## config.mk

```make
export PLATFORM = ihp-sg13g2
export DESIGN_NAME = ring_monitor
export DESIGN_NICKNAME = d
export VERILOG_FILES = /design/src/rtl/ring_monitor.sv
export SDC_FILE = /design/constraint.sdc
export NUM_CORES = 1
export LEC_CHECK = 0
export BUFFER_PORTS_ARGS = -buffer_cell sg13g2_buf_1
export CORE_UTILIZATION = 44
export CTS_CLUSTER_SIZE = 8
export DETAILED_ROUTE_END_ITERATION = 10
export GPL_ROUTABILITY_DRIVEN = 0
export PLACE_DENSITY = 0.67
export SLEW_MARGIN = 20
export SYNTH_ARGS = -nofsm -noshare
export SYNTH_HDL_FRONTEND = slang
export SYNTH_SLANG_ARGS = --single-unit
```

## constraint.sdc

```tcl
create_clock -name clk -period 1.6 [get_ports clk]
set_input_delay 0.32 -clock clk [delete_from_list [all_inputs] [get_ports clk]]
set_output_delay 0.32 -clock clk [all_outputs]
set_load 0.005 [all_outputs]
```

## src/rtl/ring_monitor.sv

```systemverilog
// Checks a one-hot ring counter for validity and rotation order, locks after a
// run of good steps, then reports phase, revolutions and corruption events.
//
// state    | meaning
// ---------+----------------------------------------------------------
// S_SEARCH | waiting for any one-hot sample to start tracking
// S_TRACK  | counting consecutive good advancing steps towards lock
// S_LOCKED | ring verified; bad samples raise error events
module ring_monitor #(
    parameter int W      = 4,
    parameter int REV_W  = 8,
    parameter int LOCK_N = 2,
    localparam int PH_W  = $clog2(W)
) (
    input  logic             clk,
    input  logic             rst,
    input  logic [W-1:0]     ring,
    input  logic             step,
    input  logic             clr,
    output logic             locked,
    output logic [PH_W-1:0]  phase,
    output logic [REV_W-1:0] rev_cnt,
    output logic             err_pulse,
    output logic             err_sticky,
    output logic [7:0]       err_cnt
);

    localparam int CNT_W = $clog2(LOCK_N + 1);

    typedef enum logic [1:0] {
        S_SEARCH,
        S_TRACK,
        S_LOCKED
    } state_t;

    state_t             state_q, state_d;
    logic [CNT_W-1:0]   cnt_q, cnt_d;
    logic [W-1:0]       prev_q, prev_d;
    logic               locked_q, locked_d;
    logic [PH_W-1:0]    phase_q, phase_d;
    logic [REV_W-1:0]   rev_cnt_q, rev_cnt_d;
    logic               err_pulse_q, err_pulse_d;
    logic               err_sticky_q, err_sticky_d;
    logic [7:0]         err_cnt_q, err_cnt_d;

    logic               onehot;
    logic [W-1:0]       rot_prev;
    logic               good_adv;
    logic               good_hold;
    logic [PH_W-1:0]    hot_idx;
    logic               err_ev;
    logic               rev_ev;
    logic [7:0]         err_base;

    always_comb begin
        onehot    = $onehot(ring);
        rot_prev  = {prev_q[0], prev_q[W-1:1]};
        good_adv  = step & onehot & (ring == rot_prev);
        good_hold = ~step & onehot & (ring == prev_q);
        hot_idx   = '0;
        for (int i = 0; i < W; i++) begin
            if (ring[i]) hot_idx = PH_W'(i);
        end
    end

    always_comb begin
        state_d = state_q;
        cnt_d   = cnt_q;
        err_ev  = 1'b0;
        rev_ev  = 1'b0;
        case (state_q)
            S_SEARCH: begin
                if (onehot) begin
                    state_d = S_TRACK;
                    cnt_d   = '0;
                end
            end
            S_TRACK: begin
                if (good_adv) begin
                    cnt_d = cnt_q + CNT_W'(1);
                    if (cnt_q == CNT_W'(LOCK_N - 1)) state_d = S_LOCKED;
                end else if (!good_hold) begin
                    state_d = S_SEARCH;
                end
            end
            S_LOCKED: begin
                if (good_adv || good_hold) begin
                    // wrap from bit 0 back to the top bit closes a revolution
                    rev_ev = good_adv & ring[W-1];
                end else begin
                    state_d = S_SEARCH;
                    err_ev  = 1'b1;
                end
            end
            default: state_d = S_SEARCH;
        endcase
    end

    // clr zeroes the counters first so a same-cycle event still lands on top
    always_comb begin
        prev_d       = ring;
        locked_d     = (state_d == S_LOCKED);
        phase_d      = locked_d ? hot_idx : '0;
        rev_cnt_d    = (clr ? '0 : rev_cnt_q) + REV_W'(rev_ev);
        err_base     = clr ? 8'd0 : err_cnt_q;
        err_cnt_d    = (err_ev && err_base != 8'hFF) ? err_base + 8'd1 : err_base;
        err_sticky_d = (err_sticky_q & ~clr) | err_ev;
        err_pulse_d  = err_ev;
    end

    always_ff @(posedge clk or negedge rst) begin
        if (!rst) begin
            state_q      <= S_SEARCH;
            cnt_q        <= '0;
            prev_q       <= '0;
            locked_q     <= 1'b0;
            phase_q      <= '0;
            rev_cnt_q    <= '0;
            err_pulse_q  <= 1'b0;
            err_sticky_q <= 1'b0;
            err_cnt_q    <= '0;
        end else begin
            state_q      <= state_d;
            cnt_q        <= cnt_d;
            prev_q       <= prev_d;
            locked_q     <= locked_d;
            phase_q      <= phase_d;
            rev_cnt_q    <= rev_cnt_d;
            err_pulse_q  <= err_pulse_d;
            err_sticky_q <= err_sticky_d;
            err_cnt_q    <= err_cnt_d;
        end
    end

    assign locked     = locked_q;
    assign phase      = phase_q;
    assign rev_cnt    = rev_cnt_q;
    assign err_pulse  = err_pulse_q;
    assign err_sticky = err_sticky_q;
    assign err_cnt    = err_cnt_q;

endmodule

```

==> results.env, run 1 <==
OUTCOME='finished clean'
SETUP_TOTAL_NEGATIVE_SLACK_NS=0
FINALHOLDVIOLCOUNT=0
INSTANCE_COUNT_ALONG_THE_MOST_CRITICAL_HOLD_PATH=1
GRT_OVERFLOW_TOTAL=0
GRT_MAX_DEGREE=9
GLOBALROUTETOTALUTIL_PCT=5.37
WORST_STAGE_DELAY_ON_THE_CRITICAL_PATH_NS=0.16
INITIAL_UTILIZATION_PCT=45.4
MAX_FANOUT_VIOLATION_COUNT=0
CORE.ROWCOUNT=20
DRIVE_GT1_SHARE_PCT=5.67
STATIC-LEAKAGE-POWER_nW=184
SYNTH-SEQ-CELLS=28
HOLDPATHEND='prev_q[1]'
CLOCK_SINK_COUNT=28
FINALCRITPERIODSHARE_PCT=83.0
REQUIRED_NS=1.67
VIA_PER_INST=6.39
MIN_PERIOD_NS=1.33
WORST_IR_DROP_VDD_mV=4.47
CPLARGESTDELAYFAMILY='compound AO/OA/AOI/OAI gates'
POWER.DENSITY_CELL_AREA_nW_PER_UM2=437
ANTENNADIODECOUNT=0
SYNTH_COMB_AREA_LEADER='simple AND/OR/NAND/NOR gates'
SETUP.WORST_PATH.END_CLASS='flop'
SETUP_VIOL_COUNT_FINAL=0
TIMING.CRITICAL_PATH.FANOUT_MAX=7
CP_SLOWEST_CELL='sg13g2_nor2_1'
MUXSHAREOFSYNTHAREA_PCT=2.75
CTSROOTBUFFERMASTER='sg13g2_buf_4'
CRITICAL_PATH_CLASS='in -> reg'
ROUTED_WIRE_LENGTH_PER_INSTANCE_MICRONS=23.6
CTS-HOLD-FIX-BUFFERS=0
POSTSYNTHAREAPERCELL_SQ_UM=17.5
AREA_GROWTH_SYN_TO_LAYOUT_PCT=12.9
SYNTH_COMPOUND_GATE_AREA_SHARE_PCT=7.15
CLKTRANSATPATHREGS_NS=0.05
SYN_NETS=159
CRIT_BUF_INV=2
IO_PINS=29
TIMING.SLEW.HEADROOM_PCT=90.7
FINCLKSKEW_NS=0.00290
FRACTION_OF_SYNTHESIZED_CELL_AREA_IN_XOR_AND_XNOR_CELLS_PCT=8.81
START_KIND='input port'
ROUTED_WL_MICRONS=4590
REG_TO_REG_STARTPOINT='locked'
ROUTED-VIA-COUNT=1239
FP.DIEH_MICRONS=112
H-TREE-DEPTH=2
POST-CTS-SETUP-BUFFERS=0
MAXCLOCKFREQUENCY_GHz=0.753
CRIT_PATH_CELL_TRACE='buf_1 > xor2_1 > mux2_1 > a22oi_1 > buf_1 > nor2_1 > a22oi_1 > a21oi_1'
WORST_HOLD_PATH_TYPE='in -> reg'
SYNTHSIMPLEGATEAREAFRAC_PCT=25.6
PLACEABLECOREAREA_SQ_UM=5810
CTS_TREE='built'
GRT_PASS1_WL_MICRONS=7450
YS.WARNINGS.COUNT=1
PLACE.DETAILED.HPWL_MICRONS=3730
YS_SEQ_AREA_SHARE_PCT=52.0
DIE-WIDTH_MICRONS=112
ANTENNA_FOUND_INITIAL=0
TAP_CELLS=0
CTS-BUFFERS-INSERTED=5
TIMING.FINAL.MAX_SLEW_VIOLATIONS=0
DRT_PRE_ANTENNA_ITERS=4
POST_LAYOUT_UTIL_PCT=51.2
RR_WORST_DEPTH=6
SYNTH_AREA_SQ_UM=2640
REG2REG_TO='rev_cnt[7]'
FIRST_GLOBAL_VIAS=1196
UNREPAIRED_SETUP_ENDPOINTS_AFTER_GLOBAL_ROUTING='false'
IO_BUFFERS=28
DETAILEDROUTE.FIRSTITERATIONVIOLATIONS=41
SYNTHDISTINCTLIBCELLS=30
MAX_SLEW.WORST_PIN.SLEW_NS=0.233
CLOCKBUFFERDEPTH=2
DRV_CAP=0
FINISH.NET_COUNT=204
CRITICAL_PATH_ARRIVAL_NS=1.40
DIE_AREA_SQ_UM=12600
CLKLATENCYLATEPIN_NS=0.20
POST_CTS_RESIZED=0
REMAINING_DRC_ERRORS=0
FF2FF_SETUP_SLACK_NS=0.32
HOLD_SP='ring[1]'
SYN-INSTANCE-COUNT=151
ANT_NETS=0
## final cells by class
type / count / area [sq um]
inverters: 12 / 65.3
multi-input cells: 109 / 1170
repair buffers: 40 / 298
flip-flops and latches: 28 / 1370
clock buffers: 5 / 72.6
fillers: 351 / 2830
## cell families after synthesis
logic type | after synthesis
DFF | 28
AOI/OAI and AO/OA | 19
xor gates and xnor gates | 16
and+or+nand+nor | 70
muxes | 4
buffers and inverters | 14
## layout by cell type, fill, tap and decap left out, drive strengths merged
cell type and instances:
buf 45, dfrbpq 28, nor2 17, inv 12, xnor2 11, nand2 11
o21ai 8, a21oi 7, nand3 6, xor2 5, nand4 5, nor2b 5
nor3 5, mux2 4, and2 4, or3 4, and4 3, nand2b 3
nor4 3, a22oi 2, a21o 2, or4 2, nand3b 1, and3 1
## state kept, by name, summed over array words and instances, names as in the netlist
register    flops
cnt_q           2
err_cnt         8
state_q         1
err_pulse       1
phase           2
prev_q          4
err_sticky      1
rev_cnt         8
locked          1
## worst max-delay path by stage
stage	end	cells after the start	slack (ns)	from
final	phase[1]	8	0.27	ring[2]
after global routing	phase[1]	8	0.10	ring[2]
after CTS	phase[1]	8	0.26	ring[2]
after detailed placement	phase[1]	8	0.06	ring[2]
after global placement	rev_cnt[7]	7	0.09	ring[3]
after floorplan	rev_cnt[7]	7	0.23	clr
## per-layer routing
layer | wire (microns) | part of all wire (%) | global-route usage (%)
Metal4 | 204 | 4.4 | 0.0771
Metal3 | 1930 | 42 | 8.06
Metal5 | 10 | 0.22 | 0
Metal2 | 2450 | 53 | 14.1
## cells in the mapped netlist (all sizes together)
master	n	area (sq um)
dfrbpq	28	1370
nor2	17	123
inv	12	65.3
nand2	11	83.5
xnor2	11	160
o21ai	8	72.6
a21oi	7	68.9
nand3	6	54.4
nand4	5	54.4
nor2b	5	45.4
nor3	5	52.6
xor2	5	72.6
and2	4	36.3
mux2	4	72.6
or3	4	50.8
and4	3	43.5
nand2b	3	32.7
nor4	3	43.5
a21o	2	25.4
a22oi	2	21.7
buf	2	30.8
or4	2	29.0
and3	1	12.7
nand3b	1	12.7
## where the power goes
group / internal (mW) / total [mW] / switching [mW]
registers: 0.959 / 0.968 / 0.00938
clock network: 0.116 / 0.253 / 0.138
logic: 0.0305 / 0.0776 / 0.0471
total: 1.10 / 1.30 / 0.194
## through the flow
stage	hold WS, ns	std cells	setup slack [ns]	area [sq um]	total power [mW]
global placement	0.308	189	0.0916	2900	1.05
global route	0.281	194	0.102	2980	1.34
detailed placement	0.311	189	0.0553	2900	1.06
floorplan	0.291	151	0.232	2640	1.03
finish	0.290	194	0.272	2980	1.30
CTS	0.281	194	0.264	2980	1.31
No activity file was read; power rests on OpenSTA's default activity.
==> run 2: changes to the inputs <==
--- a/config.mk
+++ b/config.mk
@@ -5,12 +5,13 @@
 export SDC_FILE = /design/constraint.sdc
 export NUM_CORES = 1
 export LEC_CHECK = 0
+export ABC_AREA = 1
 export BUFFER_PORTS_ARGS = -buffer_cell sg13g2_buf_1
 export CORE_UTILIZATION = 44
 export CTS_CLUSTER_SIZE = 8
 export DETAILED_ROUTE_END_ITERATION = 10
 export GPL_ROUTABILITY_DRIVEN = 0
-export PLACE_DENSITY = 0.67
+export PLACE_DENSITY = 0.7
 export SLEW_MARGIN = 20
 export SYNTH_ARGS = -nofsm -noshare
 export SYNTH_HDL_FRONTEND = slang
==> constraint.sdc (replaced) <==
create_clock -name clk -period 1.1 [get_ports clk]
set_input_delay 0.22 -clock clk [delete_from_list [all_inputs] [get_ports clk]]
set_output_delay 0.22 -clock clk [all_outputs]
set_load 0.005 [all_outputs]
==> run 2 against run 1 <==
Net effect:
- worst hold slack worse by 0.13 ns
- via count is 0.16% higher
- sequential cell count stayed put
- the run now ends with setup timing unresolved
- largest cell class unchanged
- routed wire length is 4.4% higher
- largest power group unchanged
- design area is 9.3% higher
- final cell count is 23% higher
- sequential power is 46% higher
==> results.env, run 2 <==
GRT_PASS1_WL_MICRONS=7820
AREA_GROWTH_SYN_TO_LAYOUT_PCT=31.0
SYNTH_COMPOUND_GATE_AREA_SHARE_PCT=6.65
MOST_COMMON_LIBRARY_CELL_IN_THE_LAYOUT_IGNORING_FILL_AND_TAPS='sg13g2_buf_1'
CTSROOTBUFFERMASTER='sg13g2_buf_4'
CLKTRANSATPATHREGS_NS=0.05
METAL3_WIRELENGTH_MICRONS=1770
WL_METAL2_MICRONS=2940
CP_SLOWEST_CELL='sg13g2_dfrbpq_2'
WORST_IR_DROP_VDD_mV=4.22
DETAILEDROUTE.FIRSTITERATIONVIOLATIONS=117
ROUTED-VIA-COUNT=1241
FINCLKSKEW_NS=0.00564
CRIT_PATH_CELL_TRACE='xnor2_1 > nand2_1 > nor2_2 > inv_2 > nor3_2 > nand4_1 > buf_2 > nor3_2 > buf_1 > nand2b_1 > o21ai_1'
MIN_PERIOD_NS=1.26
MAXCLOCKFREQUENCY_GHz=0.793
WORST_STAGE_DELAY_ON_THE_CRITICAL_PATH_NS=0.20
SETUP.WORST_PATH.START='prev_q[1]'
GRT_MAX_DEGREE=9
START_KIND='flop'
CORE.ROWCOUNT=19
REQUIRED_NS=1.17
FINAL_CELL_MIX='71 x sg13g2_buf_1, 25 x sg13g2_dfrbpq_1, 22 x sg13g2_nand2_1, 17 x sg13g2_inv_1'
MAX_FANOUT_VIOLATION_COUNT=0
DRV_CAP=0
POST_SYNTH_TOP_AREA_SHARE_PCT=55.2
SETUP_TOTAL_NEGATIVE_SLACK_NS=-1.72
TOP_FF_CELL_SYNTH='sg13g2_dfrbpq_1'
SETUP_VIOL_COUNT_FINAL=18
FAILED_CHECKS='setup timing'
UNREPAIRED_SETUP_ENDPOINTS_AFTER_GLOBAL_ROUTING='true'
POWER.DENSITY_CELL_AREA_nW_PER_UM2=592
DRT_PRE_ANTENNA_ITERS=4
SYN_NETS=159
VIA_PER_INST=5.21
ANT_NETS=0
SYNTH_AREA_LEADERS='sg13g2_dfrbpq_1 55%, sg13g2_nand2_1 7.9%, sg13g2_xor2_1 5.8%, sg13g2_inv_1 3.9%, sg13g2_nand3_1 3.7%'
STATIC-LEAKAGE-POWER_nW=146
TAP_CELLS=0
CLOCK_POWER_SHARE_PCT=19.3
FP.DIEH_MICRONS=110
WORST_HOLD_PATH_TYPE='in -> reg'
SYNTH_COMB_AREA_LEADER='simple AND/OR/NAND/NOR gates'
SETUP.WORST_PATH.END_CLASS='flop'
IO_BUFFERS=28
SYNTH_AREA_SQ_UM=2480
PRE_CTS_SLACK_NS=-0.351
FF2FF_SETUP_SLACK_NS=-0.16
WHS_NS=0.164
ANTENNA_FOUND_INITIAL=0
H-TREE-DEPTH=2
YS.WARNINGS.COUNT=1
SYNTHSIMPLEGATEAREAFRAC_PCT=24.6
YS_SEQ_AREA_SHARE_PCT=55.2
FRACTION_OF_SYNTHESIZED_CELL_AREA_IN_XOR_AND_XNOR_CELLS_PCT=7.60
ROUTED_WIRE_LENGTH_PER_INSTANCE_MICRONS=20.1
HIGHEST-SIGNAL-LAYER='Metal4'
CLOCKBUFFERDEPTH=2
NETSWITCHINGPOWER_uW=298
DRIVE_GT1_SHARE_PCT=19.3
CLKLATENCYLATEPIN_NS=0.20
FIRST_GLOBAL_VIAS=1281
TIMING.SLEW.HEADROOM_PCT=92.1
FINALCRITPERIODSHARE_PCT=115
GRT_OVERFLOW_TOTAL=0
ANTENNADIODECOUNT=0
MAX_SLEW.WORST_PIN.SLEW_NS=0.197
MUXSHAREOFSYNTHAREA_PCT=0
CLOCK_SINK_COUNT=28
ROUTED_WL_MICRONS=4790
DIE-WIDTH_MICRONS=110
HOLD_SP='ring[2]'
SYNTHDISTINCTLIBCELLS=24
DIE_AREA_SQ_UM=12100
SYNTH-SEQ-CELLS=28
CRITICAL_PATH_CLASS='reg -> reg'
FILL_CELL_INSTANCE_COUNT_OF_THE_FINAL_LAYOUT=289
TIMING.FINAL.MAX_SLEW_VIOLATIONS=0
INTERNAL_POWER_mW=1.63
IO_PINS=29
DR_WL_METAL4_MICRONS=78
SYNTH.MOST_COMMON_CELL='sg13g2_dfrbpq_1'
REMAINING_DRC_ERRORS=0
TIMING.CRITICAL_PATH.FANOUT_MAX=5
CTS-HOLD-FIX-BUFFERS=0
FINALHOLDVIOLCOUNT=0
PLACE.DETAILED.HPWL_MICRONS=3680
SETUP_SLACK_NS=-0.161
OUTCOME='complete, but fails checks'
NETLIST.TOP_CELL.BY_AREA='sg13g2_dfrbpq_1'
CTS-BUFFERS-INSERTED=5
SYN-INSTANCE-COUNT=151
PLACEABLECOREAREA_SQ_UM=5340
FINISH.NET_COUNT=248
GLOBALROUTETOTALUTIL_PCT=5.83
INITIAL_UTILIZATION_PCT=46.5
SEQUENTIALPOWERSHARE_PCT=73.2
POWER.COMBINATIONAL.FRACTION_PCT=7.5
REG_TO_REG_STARTPOINT='prev_q[1]'
SWITCHING_SHARE_PCT=15.5
POSTSYNTHAREAPERCELL_SQ_UM=16.4
CPMOSTUSEDCELL='sg13g2_nor3_2'
CRITICAL_PATH_ARRIVAL_NS=1.33
SYNTH.TOP_CELLS.BY_COUNT='28 x sg13g2_dfrbpq_1, 27 x sg13g2_nand2_1, 18 x sg13g2_inv_1'
CTS_TREE='built'
[run 2: cell count changes after synthesis, moves of 3 or more]
cell / delta
sg13g2_xor2_1: +5
sg13g2_and2_1: -4
sg13g2_inv_1: +6
sg13g2_nand3_1: +4
sg13g2_nand2_1: +17
sg13g2_nor2_1: -6
sg13g2_or3_1: -4
sg13g2_nor2_2: +3
sg13g2_mux2_1: -4
sg13g2_xnor2_1: -8
sg13g2_and4_1: -3
[run 2: path summary, 6_finish.rpt]
kind                              end  cells past startpoint
max                        rev_cnt[5]                     11
min in group asynchronous   prev_q[3]                      1
max in group asynchronous  rev_cnt[2]                      3
max reg2reg                rev_cnt[5]                     11
min                         prev_q[2]                      1
min reg2reg                err_cnt[6]                      1
[run 2: cell type report]
type / count / area, sq um / area share (%)
Timing Repair Buffer: 83 / 653 / 20.1
Clock buffer: 5 / 72.6 / 2.23
Inverter: 21 / 125 / 3.85
Multi-Input combinational cell: 101 / 1030 / 31.5
Sequential cell: 28 / 1380 / 42.3
[run 2: logic make-up after synthesis]
group,Yosys count
buf+inv,22
compound gates,17
simple gates,71
flops,28
xor+xnor,13
[run 2: power by group through the flow]
| stage | Combinational, mW | Clock, mW | Sequential [mW] |
|---|---|---|---|
| 2_1_floorplan | 0.0627 | 0 | 1.42 |
| 3_5_place_dp | 0.125 | 0 | 1.42 |
| 6_report | 0.144 | 0.372 | 1.41 |
| 4_1_cts | 0.133 | 0.383 | 1.41 |
| 3_3_place_gp | 0.120 | 0 | 1.42 |
| 5_1_grt | 0.162 | 0.414 | 1.41 |
[run 2: worst max-delay path: cells and delay by family (launching register included)]
| kind | cells | cell delay [ns] |
|---|---|---|
| DFF | 1 | 0.20 |
| AOI/OAI and AO/OA | 1 | 0.04 |
| buffers and inverters | 3 | 0.25 |
| and+or+nand+nor | 6 | 0.55 |
| xor gates and xnor gates | 1 | 0.08 |
[run 2: per-stage QoR]
step / utilization, % / power, mW / instance area (sq um) / std cells
finish: 60.9 / 1.92 / 3250 / 238
global route: 60.9 / 1.98 / 3250 / 238
global placement: 56.5 / 1.54 / 3020 / 221
detailed placement: 56.5 / 1.55 / 3020 / 221
CTS: 60.2 / 1.92 / 3220 / 237
floorplan: - / 1.49 / 2490 / 151
[run 2: layer usage]
| layer | GRT usage, % | vias to the layer above |
|---|---|---|
| Metal1 | - | 683 |
| Metal2 | 16.8 | 544 |
| Metal3 | 7.75 | 14 |
| Metal4 | 0 | 0 |
| Metal5 | 0 | - |
[run 2: timing repair]
item                       4_1_cts  5_1_grt
pin swaps                        7        9
setup buffers                   12        6
resized for setup               15       10
setup endpoints to repair       16       23
==> run 3: changes to the inputs <==
==> constraint.sdc (replaced) <==
create_clock -name clk -period 1.1 [get_ports clk]
set_input_delay 0.22 -clock clk [delete_from_list [all_inputs] [get_ports clk]]
set_output_delay 0.22 -clock clk [all_outputs]
set_load 0.01 [all_outputs]
==> run 3 against run 2 <==
Net effect:
- the run still ends with setup timing unresolved
- critical path depth decreased by 1
- sequential share of layout area increased by 0.66 points
- routed wire length decreased by 1.1%
- count of clock-buffer cells in the layout unchanged
- first-iteration DRC count decreased by 47%
- critical path type unchanged
- clock power increased by 2%
- final cell count decreased by 2.9%
- combinational power decreased by 3%
- highest routed layer is now Metal5
- total power about the same
- non-clock buffer count decreased by 7
==> results.env, run 3 (synthesis results as in run 2) <==
MOST_COMMON_LIBRARY_CELL_IN_THE_LAYOUT_IGNORING_FILL_AND_TAPS='sg13g2_buf_1'
SETUP.WORST_PATH.END_CLASS='flop'
CRITICAL_PATH_ARRIVAL_NS=1.34
VIA_PER_INST=5.44
SETUP.WORST_PATH.START='prev_q[1]'
DRV_CAP=0
ROUTED-VIA-COUNT=1256
WHS_NS=0.161
CLOCK_SINK_COUNT=28
DETAILEDROUTE.FIRSTITERATIONVIOLATIONS=62
CRITICAL_PATH_CLASS='reg -> reg'
GRT_MAX_DEGREE=9
ROUTED_WL_MICRONS=4740
TIMING.SLEW.HEADROOM_PCT=90.2
FAILED_CHECKS='setup timing'
SETUP_SLACK_NS=-0.173
WORST_HOLD_PATH_TYPE='in -> reg'
GLOBALROUTETOTALUTIL_PCT=5.67
CLKTRANSATPATHREGS_NS=0.06
PLACEABLECOREAREA_SQ_UM=5340
FINALHOLDVIOLCOUNT=0
TAP_CELLS=0
GRT_OVERFLOW_TOTAL=0
STATIC-LEAKAGE-POWER_nW=150
FP.DIEH_MICRONS=110
CRIT_PATH_CELL_TRACE='xnor2_1 > nand2_1 > nor2_2 > inv_2 > nor3_2 > nand4_1 > nor3_2 > buf_1 > nand2b_1 > o21ai_1'
ANTENNADIODECOUNT=0
CTS-HOLD-FIX-BUFFERS=0
FINCLKSKEW_NS=0.00968
CORE.ROWCOUNT=19
FILL_CELL_INSTANCE_COUNT_OF_THE_FINAL_LAYOUT=289
CTSROOTBUFFERMASTER='sg13g2_buf_4'
DRT_PRE_ANTENNA_ITERS=4
INSTANCE_COUNT_AFTER_PLACEMENT_WITH_TAP_CELLS_INCLUDED=221
INITIAL_UTILIZATION_PCT=46.5
AREA_GROWTH_SYN_TO_LAYOUT_PCT=28.8
DRIVE_GT1_SHARE_PCT=19.9
REQUIRED_NS=1.17
WORST_IR_DROP_VDD_mV=5.72
NON_FILLER_INSTANCE_COUNT_AFTER_LAYOUT=231
CTS-BUFFERS-INSERTED=5
REG_TO_REG_STARTPOINT='prev_q[1]'
HOLD_SP='ring[3]'
POWER.DENSITY_CELL_AREA_nW_PER_UM2=601
FIRST_GLOBAL_VIAS=1243
GRT.METAL3_USAGE_PCT=7.51
H-TREE-DEPTH=2
CTS_TREE='built'
ANTENNA_FOUND_INITIAL=0
POST_LAYOUT_UTIL_PCT=59.9
PRE_CTS_SLACK_NS=-0.371
PLACE_AREA_SQ_UM=2990
OUTCOME='complete, but fails checks'
GLOBAL_ROUTE.USAGE.METAL4_PCT=0
ROUTED_WIRE_LENGTH_PER_INSTANCE_MICRONS=20.5
PLACE.DETAILED.HPWL_MICRONS=3650
CP_SLOWEST_CELL='sg13g2_dfrbpq_2'
MAX_SLEW.WORST_PIN.SLEW_NS=0.245
FINALCRITPERIODSHARE_PCT=116
DIE-WIDTH_MICRONS=110
GRT-BUSIEST-LAYER='Metal2'
SETUP_TOTAL_NEGATIVE_SLACK_NS=-1.83
MAXCLOCKFREQUENCY_GHz=0.785
GRT_UTIL_METAL2_PCT=16.4
DIE_AREA_SQ_UM=12100
TIMING.FINAL.MAX_SLEW_VIOLATIONS=0
MAX_FANOUT_VIOLATION_COUNT=0
WORST_STAGE_DELAY_ON_THE_CRITICAL_PATH_NS=0.20
CLKLATENCYLATEPIN_NS=0.20
P_TOTAL_mW=1.92
TIMING.CRITICAL_PATH.FANOUT_MAX=4
FINAL_CELL_AREA_SQ_UM=3200
UNREPAIRED_SETUP_ENDPOINTS_AFTER_GLOBAL_ROUTING='true'
IO_PINS=29
MIN_PERIOD_NS=1.27
ANT_NETS=0
REMAINING_DRC_ERRORS=0
CLOCKBUFFERDEPTH=2
SETUP_VIOL_COUNT_FINAL=19
FINISH.NET_COUNT=241
FINAL_CELL_MIX='67 x sg13g2_buf_1, 26 x sg13g2_dfrbpq_1, 20 x sg13g2_nand2_1, 17 x sg13g2_inv_1'
IO_BUFFERS=28
START_KIND='flop'
GRT_PASS1_WL_MICRONS=7630
CPMOSTUSEDCELL='sg13g2_nor3_2'
## run 3: cell count changes in the layout (fill, tap and decap cells not counted), moves of 2 or more
cell	change
sg13g2_nand2_1	-2
sg13g2_buf_2	-2
sg13g2_buf_1	-4
sg13g2_nand2_2	+2
## run 3: power breakdown
part | internal (mW) | total, mW | switching [mW]
sequential | 1.40 | 1.41 | 0.00698
clock | 0.168 | 0.378 | 0.210
combinational | 0.0515 | 0.139 | 0.0871
## run 3: cell type report
| cell class | instances | area [sq um] | share of cell area (%) |
|---|---|---|---|
| Timing Repair Buffer | 76 | 582 | 18.2 |
| Clock buffer | 5 | 72.6 | 2.27 |
| Inverter | 21 | 125 | 3.91 |
| Sequential cell | 28 | 1380 | 43.0 |
| Multi-Input combinational cell | 101 | 1040 | 32.6 |
## run 3: repair_timing
item                       CTS  global route
resized for setup           16            10
pin swaps                    6            11
setup endpoints to repair   19            22
setup buffers                8             4
## run 3: final timing paths
check,endpoint,slack (ns),cells after the start
worst min register to register,err_cnt[6],0.30,1
max in group asynchronous,rev_cnt[6],0.46,2
worst max register to register,rev_cnt[5],-0.17,10
worst min-delay path,prev_q[3],0.16,1
min in group asynchronous,locked,0.36,1
worst max-delay path,rev_cnt[5],-0.17,10
## run 3: critical path: cells and delay by family, from the launching register on
kind            cells  cell delay (ns)
xor+xnor            1             0.09
buf+inv             2             0.16
flops               1             0.20
simple gates        6             0.65
compound gates      1             0.04
## run 3: per-layer routing
layer   part of all wire, %  vias to the layer above  wire (microns)
Metal1                    -                      668               -
Metal2                   59                      552            2790
Metal3                   38                       34            1790
Metal4                  3.2                        2             151
Metal5                 0.15                        -               7
